### config.mk
export PLATFORM = ihp-sg13g2
export DESIGN_NAME = wb_lsu_bridge
export DESIGN_NICKNAME = d
export VERILOG_FILES = /design/src/rtl/wb_lsu_bridge.sv
export SDC_FILE = /design/constraint.sdc
export NUM_CORES = 1
export LEC_CHECK = 0
export BUFFER_PORTS_ARGS = -buffer_cell sg13g2_buf_2
export CORE_UTILIZATION = 39
export DETAILED_ROUTE_END_ITERATION = 8
export PLACE_DENSITY = 0.68
export SLEW_MARGIN = 30
export SYNTH_ARGS = -nofsm -noshare
export SYNTH_HDL_FRONTEND = slang
export SYNTH_SLANG_ARGS = --single-unit
### constraint.sdc
create_clock -name clk -period 1.9 [get_ports clk]
set_clock_uncertainty 0.2 [all_clocks]
set_input_delay 0.38 -clock clk [delete_from_list [all_inputs] [get_ports clk]]
set_output_delay 0.38 -clock clk [all_outputs]
set_load 0.01 [all_outputs]
### src/rtl/wb_lsu_bridge.sv
// Byte-addressed LSU port to word-only Wishbone RAM: sub-word stores become read-modify-write, loads are lane-extracted.
// Optional macro LSU_MISALIGN_ERR_EN: misaligned or reserved-size requests answer with resp_err instead of aligning down.
module wb_lsu_bridge #(
   parameter int ADDR_WIDTH     = 14,
   parameter int TIMEOUT_CYCLES = 15
) (
   input  logic                  clk,
   input  logic                  rst,
   input  logic                  req_valid,
   output logic                  req_ready,
   input  logic                  req_we,
   input  logic [1:0]            req_size,
   input  logic                  req_unsigned,
   input  logic [31:0]           req_addr,
   input  logic [31:0]           req_wdata,
   output logic                  resp_valid,
   output logic [31:0]           resp_rdata,
   output logic                  resp_err,
   output logic [ADDR_WIDTH-1:0] wb_adr_o,
   output logic [31:0]           wb_dat_o,
   output logic                  wb_we_o,
   output logic                  wb_stb_o,
   output logic                  wb_cyc_o,
   input  logic [31:0]           wb_dat_i,
   input  logic                  wb_ack_i,
   output logic [2:0]            dbg_state
);

   // Handshake: a request transfers on a cycle with req_valid && req_ready (IDLE only); fields are sampled
   // only then. resp_valid is a one-cycle pulse without back-pressure, resp_err/resp_rdata qualify it.
   typedef enum logic [2:0] {
      S_IDLE  = 3'd0,
      S_RD    = 3'd1,
      S_MERGE = 3'd2,
      S_WR    = 3'd3,
      S_RESP  = 3'd4
   } state_t;

   localparam int CW = $clog2(TIMEOUT_CYCLES);

   state_t                state_q, state_d;
   logic [ADDR_WIDTH-1:0] adr_q;
   logic [1:0]            size_q, off_q;
   logic                  we_q, uns_q, err_q;
   logic [31:0]           dat_q, rdata_q;
   logic [CW-1:0]         cnt_q;

   logic [1:0]  acc_size, acc_off;
   logic        misalign, timeout;
   logic [31:0] merged, shifted, load_data;
   logic        unused_addr;

   assign unused_addr = &{1'b0, req_addr[31:ADDR_WIDTH+2]};

   // Reserved size behaves as word; offsets are aligned down to the access size.
   always_comb begin
      acc_size = (req_size == 2'b11) ? 2'b10 : req_size;
      case (acc_size)
         2'b00:   acc_off = req_addr[1:0];
         2'b01:   acc_off = {req_addr[1], 1'b0};
         default: acc_off = 2'b00;
      endcase
   end

`ifdef LSU_MISALIGN_ERR_EN
   assign misalign = (req_size == 2'b11) || (req_size == 2'b01 && req_addr[0]) ||
                     (req_size == 2'b10 && req_addr[1:0] != 2'b00);
`else
   assign misalign = 1'b0;
`endif

   assign timeout = (cnt_q == CW'(TIMEOUT_CYCLES - 1));

   always_comb begin
      merged = rdata_q;
      case (size_q)
         2'b00:   merged[{off_q, 3'b000} +: 8]        = dat_q[7:0];
         2'b01:   merged[{off_q[1], 4'b0000} +: 16]   = dat_q[15:0];
         default: merged = dat_q;
      endcase
   end

   always_comb begin
      shifted = rdata_q >> {off_q, 3'b000};
      case (size_q)
         2'b00:   load_data = {{24{~uns_q & shifted[7]}}, shifted[7:0]};
         2'b01:   load_data = {{16{~uns_q & shifted[15]}}, shifted[15:0]};
         default: load_data = shifted;
      endcase
   end

   always_comb begin
      state_d = state_q;
      case (state_q)
         S_IDLE: begin
            if (req_valid) begin
               if (misalign)                          state_d = S_RESP;
               else if (req_we && acc_size == 2'b10)  state_d = S_WR;
               else                                   state_d = S_RD;
            end
         end
         S_RD: begin
            if (wb_ack_i)     state_d = we_q ? S_MERGE : S_RESP;
            else if (timeout) state_d = S_RESP;
         end
         // One bus-idle cycle so the RAM's registered ack falls before the write strobe.
         S_MERGE: state_d = S_WR;
         S_WR: begin
            if (wb_ack_i || timeout) state_d = S_RESP;
         end
         S_RESP:  state_d = S_IDLE;
         default: state_d = S_IDLE;
      endcase
   end

   always_ff @(posedge clk) begin
      if (rst) begin
         state_q <= S_IDLE;
         adr_q   <= '0;
         size_q  <= '0;
         off_q   <= '0;
         we_q    <= 1'b0;
         uns_q   <= 1'b0;
         err_q   <= 1'b0;
         dat_q   <= '0;
         rdata_q <= '0;
         cnt_q   <= '0;
      end else begin
         state_q <= state_d;
         case (state_q)
            S_IDLE: begin
               if (req_valid) begin
                  adr_q  <= req_addr[ADDR_WIDTH+1:2];
                  size_q <= acc_size;
                  off_q  <= acc_off;
                  we_q   <= req_we;
                  uns_q  <= req_unsigned;
                  err_q  <= misalign;
                  dat_q  <= req_wdata;
                  cnt_q  <= '0;
               end
            end
            S_RD, S_WR: begin
               if (wb_ack_i) begin
                  cnt_q <= '0;
                  if (state_q == S_RD) rdata_q <= wb_dat_i;
               end else if (timeout) begin
                  cnt_q <= '0;
                  err_q <= 1'b1;
               end else begin
                  cnt_q <= cnt_q + CW'(1);
               end
            end
            S_MERGE: dat_q <= merged;
            default: ;
         endcase
      end
   end

   assign req_ready  = (state_q == S_IDLE);
   assign resp_valid = (state_q == S_RESP);
   assign resp_err   = resp_valid & err_q;
   assign resp_rdata = (resp_valid && !we_q && !err_q) ? load_data : 32'h0;
   assign wb_stb_o   = (state_q == S_RD) || (state_q == S_WR);
   assign wb_cyc_o   = wb_stb_o;
   assign wb_we_o    = (state_q == S_WR);
   assign wb_adr_o   = adr_q;
   assign wb_dat_o   = dat_q;
   assign dbg_state  = state_q;

endmodule
## After elaboration in Yosys (flattened, before gate mapping)

Cells that the tools add are included.

| operators by class | value |
|---|---|
| $add $sub $neg | 3 |
| equality and inequality tests | 15 |
| shift-type cells | 5 |
| mux-type cells | 24 |
| bitwise logic cells | 4 |
| reduce and logical (&&, ||, !) cells | 19 |

Operator list:

| cell | number |
|---|---|
| one-hot mux 32 bit (2 select lines) | 3 |
| bitwise mux 32 bit | 2 |
| two-way mux 32 bit | 2 |
| variable shift 16 x 7 -> 32 bit, first input constant | 1 |
| variable shift 8 x 7 -> 32 bit, first input constant | 1 |
| variable part select 16 x 7 -> 32 bit | 1 |
| variable part select 8 x 7 -> 32 bit | 1 |
| >> shifter 32 x 5 -> 32 bit | 1 |
| two-way mux 3 bit | 5 |
| negation 5 -> 7 bit | 2 |
| two-way mux 4 bit | 3 |
| one-hot mux 3 bit (4 select lines) | 1 |
| AND reduction 3 bit | 3 |
| one-hot mux 4 bit (2 select lines) | 1 |
| == test 3 x 2 -> 1 bit, second input constant | 2 |
| inequality test 2 bit, second input constant | 3 |
| adder 4 x 1 -> 4 bit, second input constant | 1 |
| == test 2 x 1 -> 1 bit, second input constant | 2 |
| == test 2 bit, second input constant | 2 |
| == test 4 bit, second input constant | 1 |
| logical NOT 2 bit | 2 |
| two-way mux 2 bit | 2 |
| one-hot mux 2 bit (2 select lines) | 1 |
| AND reduction 2 bit | 2 |
| other kinds (16) | 25 |

| word-level totals | value |
|---|---|
| flip-flop bits (word level) | 92 |
| bits of input ports | 104 |
| output and inout port bits | 87 |

## Longest topological paths before layout

Gate-level depths: netlist (run 1).

| logic depth | value |
|---|---|
| word-level depth | 7 |
| mapped depth | 9 |
| depth with buffers taken out | 6 |

## Worst setup path after synthesis (run 1)

OpenSTA, ideal clock, no wires.

| path | value |
|---|---|
| kind | register to output |
| from | reg off_q[1] |
| to | out resp_rdata[21] |
| arrival time | 1.160 ns |
| setup slack | 0.160 ns |
| stages on the path, launching flop included | 9 |
| path buffers | 3 |
| path through | dfrbpq_1 buf_16 nor2b_2 buf_8 a22oi_1 a21o_1 nor4_2 buf_8 a21o_1 |

| between the ends | value |
|---|---|
| cells in the longest elaborated chain, start to end | 4 |
| elaborated cells between the ends (all ways) | 5 |
| those cells by class | shift: 1; mux: 2; bitwise: 2 |

RTL lines:

| item | RTL line | RTL |
|---|---|---|
| from (decl) | 43 | `logic [1:0] size_q, off_q;` |
| from (signal assigned) | 135 | `off_q <= acc_off;` |
| >> shifter 32 x 5 -> 32 bit (*) | 84 | `shifted = rdata_q >> {off_q, 3'b000};` |
| AND 1 bit, on equally long branches | 87, 86 |  |
| one-hot mux 32 bit (2 select lines) (*) | 85 | `case (size_q)` |
| two-way mux 32 bit (*) | 163 | `assign resp_rdata = (resp_valid && !we_q && !err_q) ? load_data : 32'h0;` |
| to (decl) | 17 | `output logic [31:0] resp_rdata,` |

Mark *: on every way between the ends. The rest lies on a longest branch, timed or not.

## Final worst setup path (run 1)

| path | value |
|---|---|
| from | reg off_q[0] |
| to | out resp_rdata[21] |

The elaborated chain is that of the path after synthesis.

==> impl_metrics.toml, run 1 <==
[final_layout]
nNetsFinal = 1081
area_growth_pct = 32.65
num_antenna_cells = 0
num-fill-cells = 1513
final_cells = 979
drive_above_1_share = 0.2400

[die]
fp.dieH_microns = 195.4
row_count = 42
coreArea_sq_um = 25380
die_w_microns = 195.4
initial_core_util = 0.3953
die_area_sq_um = 38170
ios = 191
n_tap_cell = 0

[placed_design]
place.gp.congestion = 0.5464
place_hpwl_mm = 21.97
dp.cells = 948
pre_cts_ws_ns = 0.06791
placement.io_buffers = 174

[yosys]
ys_seq_area_frac = 0.4493
ys_seq_elements = 92
netlist_area_sq_um = 10030
postSynthCellCount = 659
synthXorXnorAreaFrac = 0
synthTopCellsByCount = "nand2_1 (122), dfrbpq_1 (92), a21oi_1 (67)"
synth_area_leaders = "dfrbpq_1 (45%), nand2_1 (8.8%), mux2_1 (6.9%), a21oi_1 (6.1%), nor2_1 (4.3%)"
synth_compound_area_frac = 0.1689
synth_most_common_cell = "nand2_1"
synth_top_cell_by_area = "dfrbpq_1"
synth_top_area_frac = 0.4493
synth_comb_area_leader = "simple AND/OR/NAND/NOR gates"
synthDistinctLibCells = 35
synthFlopType = "dfrbpq_1"
synth-simple-area-share = 0.2431
yosysWarnings = 1
synth_mux_area_frac = 0.07253
avgSynthCellArea_sq_um = 15.22

[setup_path]
path_max_fanout = 6
cp_slowest_cell = "dfrbpq_2"
required_ns = 1.32
cp-end-kind = "primary output"
crit_chain = "buf_2, nor2b_2, a22oi_1, a21o_1, nor4_2, buf_4, buf_8, a21o_1, buf_2"
startpoint_type = "register"
crit_type = "register to primary output"
crit_arrival_ns = 1.42
max_stage_delay_ns = 0.21

[drt]
dr.first_iter.drc_count = 344
metal3_length_mm = 12.85
wire_per_inst_microns = 27.49
dr.pass1.iters = 5
via_per_inst = 5.582
vias = 5465
ant_nets = 0
wl_metal2_mm = 13.05
wl_metal4_mm = 1.008
finalWirelength_mm = 26.91
drc = 0
top_layer = "Metal4"

[status]
outcome = "finished with violations"
violations = "max-fanout violations, negative setup slack"

[timing]
slew_headroom = 0.8237
slew_violations = 0
rsz0062_at_grt = "true"
drv_fanout = 1
period_needed_ns = 2.000
worstMarginPinSlew_ns = 0.4419
final-setup-viol-count = 24
tns_ns = -1.687
setup_ws_ns = -0.1003
finalHoldViolations = 0
fin_crit_sh = 1.053
fmax_ghz = 0.4999

[global_route]
antenna_found_initial = 0
grt_overflow = 0
grt_pass1_vias = 5721
grt_usage = 0.09445
grt_pass1_wl_mm = 40.22
grt_max_degree = 17

[power]
power.switching_mw = 1.090
cellLeakagePower_nw = 818.0
power.internal_mw = 4.397
power_density_nw_per_um2 = 412.4
clock_power_share = 0.340
swShare = 0.1986
max-vdd-ir-drop_uv = 5314
p_comb_frac = 0.130
p_seq_frac = 0.530

[clocking]
clk_latency_ns = 0.30
htree_levels = 4
cts_buffers = 17
cts_hold_buf = 0
clk_pin_slew_ns = 0.03
clock_sinks = 92
clk_path_buf_depth = 2
cts_root_buf = "buf_8"
cts_tree = "built"

[hold_path]
hp-class = "input pin to register"

[job]
max_cap_viol_count = 0
==> stage by stage <==
| stage | total power [mW] | utilization | hold WS (ns) | area [sq um] |
|---|---|---|---|---|
| 2_1_floorplan | 3.322 | - | 0.07429 | 10690 |
| 3_3_place_gp | 3.618 | 0.4852 | 0.08753 | 12310 |
| 3_5_place_dp | 3.628 | 0.4852 | 0.09072 | 12310 |
| 4_1_cts | 5.518 | 0.5199 | 0.02177 | 13190 |
| 5_1_grt | 5.694 | 0.5244 | 0.01835 | 13310 |
| 6_report | 5.488 | 0.5244 | 0.04661 | 13310 |
==> metal layers <==
layer,vias to the layer above,global-route usage
Metal1,2897,-
Metal2,2417,0.2203
Metal3,151,0.1622
Metal4,0,0.001159
Metal5,-,0
==> placed cells by master, fill, tap and decap left out, types with 2 or more instances in the layout <==
cell / n
a21o_1: 21
a21oi_1: 67
a21oi_2: 2
a221oi_1: 22
a22oi_1: 15
and2_1: 11
and3_1: 10
buf_1: 74
buf_16: 16
buf_2: 187
buf_4: 4
buf_8: 5
dfrbpq_1: 85
dfrbpq_2: 7
inv_1: 15
mux2_1: 38
nand2_1: 122
nand2b_1: 8
nand3_1: 12
nand3b_1: 4
nor2_1: 58
nor2_2: 2
nor2b_1: 19
nor2b_2: 2
nor3_1: 30
nor3_2: 5
nor4_1: 2
nor4_2: 2
o21ai_1: 34
or2_1: 2
tiehi: 92
==> critical path, delay by kind of cell (launching register included) <==
kind	cells	cell delay, ns
flip-flops	1	0.21
AND/OR/NAND/NOR	2	0.18
buffers and inverters	4	0.41
AO/OA/AOI/OAI	3	0.31
==> flip-flops by register name, summed over array words and instances, names as in the netlist <==
name and flops:
rdata_q 32, wb_dat_o 32, wb_adr_o 14, cnt_q 4, dbg_state 3, off_q 2
size_q 2, err_q 1, uns_q 1, we_q 1
==> cells by family (layout without fill, tap and decap cells) <==
kind of cell | after synthesis | count (layout)
multiplexers | 39 | 39
buffers and inverters | 73 | 302
AND/OR/NAND/NOR | 293 | 293
other | 1 | 92
AO/OA/AOI/OAI | 161 | 161
flip-flops | 92 | 92
==> repair_timing <==
action | 4_1_cts | 5_1_grt
setup buffers | 6 | 4
endpoints found under the setup margin | 31 | 28
pin swaps | 4 | 5
gates resized for setup | 25 | 14
==> path summary, 6_finish.rpt <==
| path | from | endpoint | slack [ns] | cells after the start |
|---|---|---|---|---|
| worst max-delay path | off_q[0] | resp_rdata[21] | -0.10 | 9 |
| worst min-delay path | req_addr[13] | wb_adr_o[11] | 0.05 | 3 |
| worst max register to register | dbg_state[0] | wb_dat_o[18] | 0.18 | 8 |
| worst min register to register | wb_adr_o[11] | wb_adr_o[11] | 0.10 | 2 |
==> layout make-up <==
type	count	area, sq um	share of cell area
Sequential cell	92	4520	0.3397
Multi-Input combinational cell	493	4892	0.3676
Inverter	12	70.76	0.005318
Clock inverter	4	21.77	0.001636
Clock buffer	17	749.3	0.05631
Tie cell	92	667.7	0.05018
Timing Repair Buffer	269	2386	0.1793
==> power groups by stage <==
stage	logic [mW]	clock network (mW)	registers, mW
final	0.714	1.86	2.91
after detailed placement	0.696	0	2.93
after CTS	0.708	1.90	2.91
after global routing	0.791	1.98	2.92
after floorplan	0.403	0	2.92
after global placement	0.689	0	2.93
Power figures use the tool's default switching activity.
==> run 2: changes to the inputs <==
==> constraint.sdc (replaced) <==
create_clock -name clk -period 1.9 [get_ports clk]
set_clock_uncertainty 0.2 [all_clocks]
set_input_delay 0.095 -clock clk [delete_from_list [all_inputs] [get_ports clk]]
set_output_delay 0.095 -clock clk [all_outputs]
set_load 0.01 [all_outputs]
==> run 2 against run 1 <==
  * The flow finishes with violations (max-fanout violations)
  * Clock power about the same
  * First-iteration DRC count decreased by 17%
  * Non-clock buffer count increased by 69
  * Critical path depth decreased by 2
  * Cell count increased by 7.0%
  * Die area unchanged
  * Register-to-register slack improved by 0.07 ns
  * Count of clock-buffer cells in the layout unchanged
  * Sequential share of layout area decreased by 2.9 points
  * Worst setup slack improved by 0.18 ns
  * Combinational power increased by 13%
  * Highest routed layer is now Metal5
==> impl_metrics.toml, run 2 (synthesis gave the netlist of run 1 again) <==
[drt]
via_per_inst = 5.515
dr.pass1.iters = 4
ant_nets = 0
finalWirelength_mm = 27.86
vias = 5780
dr.first_iter.drc_count = 285
wire_per_inst_microns = 26.58
drc = 0

[clocking]
clk_pin_slew_ns = 0.03
htree_levels = 4
cts_root_buf = "buf_8"
cts_tree = "built"
clock_sinks = 92
cts_buffers = 17
clk_path_buf_depth = 2
clk_latency_ns = 0.31

[setup_path]
cp-end-kind = "primary output"
crit_buf_inv = 3
required_ns = 1.60
critical-path-top-delay-family = "buffers and inverters"
crit_arrival_ns = 1.53
max_stage_delay_ns = 0.23
crit_chain = "buf_1, buf_2, mux2_1, a22oi_1, o21ai_1, nor2b_1, buf_2"
startpoint_type = "register"
crit_type = "register to primary output"
cp_slowest_cell = "dfrbpq_2"
crit_top_cell = "buf_2"
path_max_fanout = 8

[final_layout]
drive_above_1_share = 0.2099
num_antenna_cells = 0
layout_commonest_cell = "buf_2"
design_area_sq_um = 14550
area_growth_pct = 45.02
final_cell_mix = "buf_2 (181), nand2_1 (122), tiehi (92)"
utilization = 0.5733
num-fill-cells = 1397
nNetsFinal = 1150

[timing]
drv_fanout = 1
worstMarginPinSlew_ns = 0.4018
tns_ns = 0
final-setup-viol-count = 0
fmax_ghz = 0.5492
rsz0062_at_grt = "false"
slew_headroom = 0.8398
fin_crit_sh = 0.9584
slew_violations = 0
finalHoldViolations = 0
period_needed_ns = 1.821

[placed_design]
placed_area_sq_um = 12220
placement.io_buffers = 174
place_hpwl_mm = 21.77
place.gp.congestion = 0.5483

[die]
die_area_sq_um = 38170
row_count = 42
initial_core_util = 0.3953
ios = 191
coreArea_sq_um = 25380
n_tap_cell = 0
fp.dieH_microns = 195.4
die_w_microns = 195.4

[job]
max_cap_viol_count = 0

[global_route]
grt_usage = 0.09767
grt_overflow = 0
grt_max_degree = 17
grt_pass1_vias = 6101
antenna_found_initial = 0
busiest_layer = "Metal2"
grt_pass1_wl_mm = 41.99
metal2_usage = 0.2329
metal3_usage = 0.1635
grtUsagemetal4 = 0.001622

[power]
max-vdd-ir-drop_uv = 12120
finalPower_mw = 5.587
power_density_nw_per_um2 = 384.0
cellLeakagePower_nw = 776.0

[hold_path]
hp-class = "register to register"

[status]
violations = "max-fanout violations"
outcome = "finished with violations"
run 2: changes by cell type in the layout (fill, tap and decap cells not counted), sizes merged:
cell	change
dlygate4sd3	+90
buf	-21
run 2: path summary, 6_finish.rpt:
| kind | to | start | slack [ns] | depth (start not counted) |
|---|---|---|---|---|
| setup reg to reg | rdata_q[14] | dbg_state[2] | 0.25 | 6 |
| setup / recovery | resp_rdata[8] | off_q[0] | 0.08 | 7 |
| hold reg to reg | wb_adr_o[3] | wb_adr_o[3] | 0.09 | 2 |
| hold / removal | wb_adr_o[3] | wb_adr_o[3] | 0.09 | 2 |
run 2: worst reg2reg max path, delay by kind of cell (launching register included):
family,cells,stage delay [ns]
compound gates,1,0.10
flops,1,0.22
simple gates,3,0.49
buf+inv,2,0.49
run 2: stage by stage:
step | worst slack [ns] | instances | hold slack (ns)
final | 0.07904 | 1048 | 0.09387
after global routing | 0.002923 | 1048 | 0.1038
after CTS | 0.01162 | 1047 | 0.09763
after detailed placement | 0.2206 | 933 | 0.06896
after global placement | 0.2486 | 933 | 0.06563
after floorplan | 0.4449 | 750 | 0.0007567
run 2: layer usage:
metal | wire (microns) | part of all wire
Metal5 | 18 | 0.00065
Metal4 | 827 | 0.030
Metal3 | 13090 | 0.47
Metal2 | 13920 | 0.50
run 2: layout make-up:
type | count | area, sq um | share of cell area
clock buffer | 17 | 749.3 | 0.05151
clock inverter | 4 | 21.77 | 0.001497
inverter | 12 | 72.58 | 0.004989
multi-input combinational | 493 | 4863 | 0.3342
sequential | 92 | 4514 | 0.3103
tie | 92 | 667.7 | 0.04590
timing repair buffer | 338 | 3660 | 0.2516
run 2: power breakdown:
part / internal (mW) / total [mW] / switching (mW)
clock: 1.27 / 1.87 / 0.600
sequential: 2.82 / 2.91 / 0.0919
combinational: 0.396 / 0.805 / 0.409
run 2: what timing repair did:
action,in CTS,in global routing
cloned,0,0
gates resized for setup,3,9
hold buffers,90,0
setup buffers,3,1
setup endpoints to repair,21,27
pin swaps,1,1
hold endpoints to repair,91,0
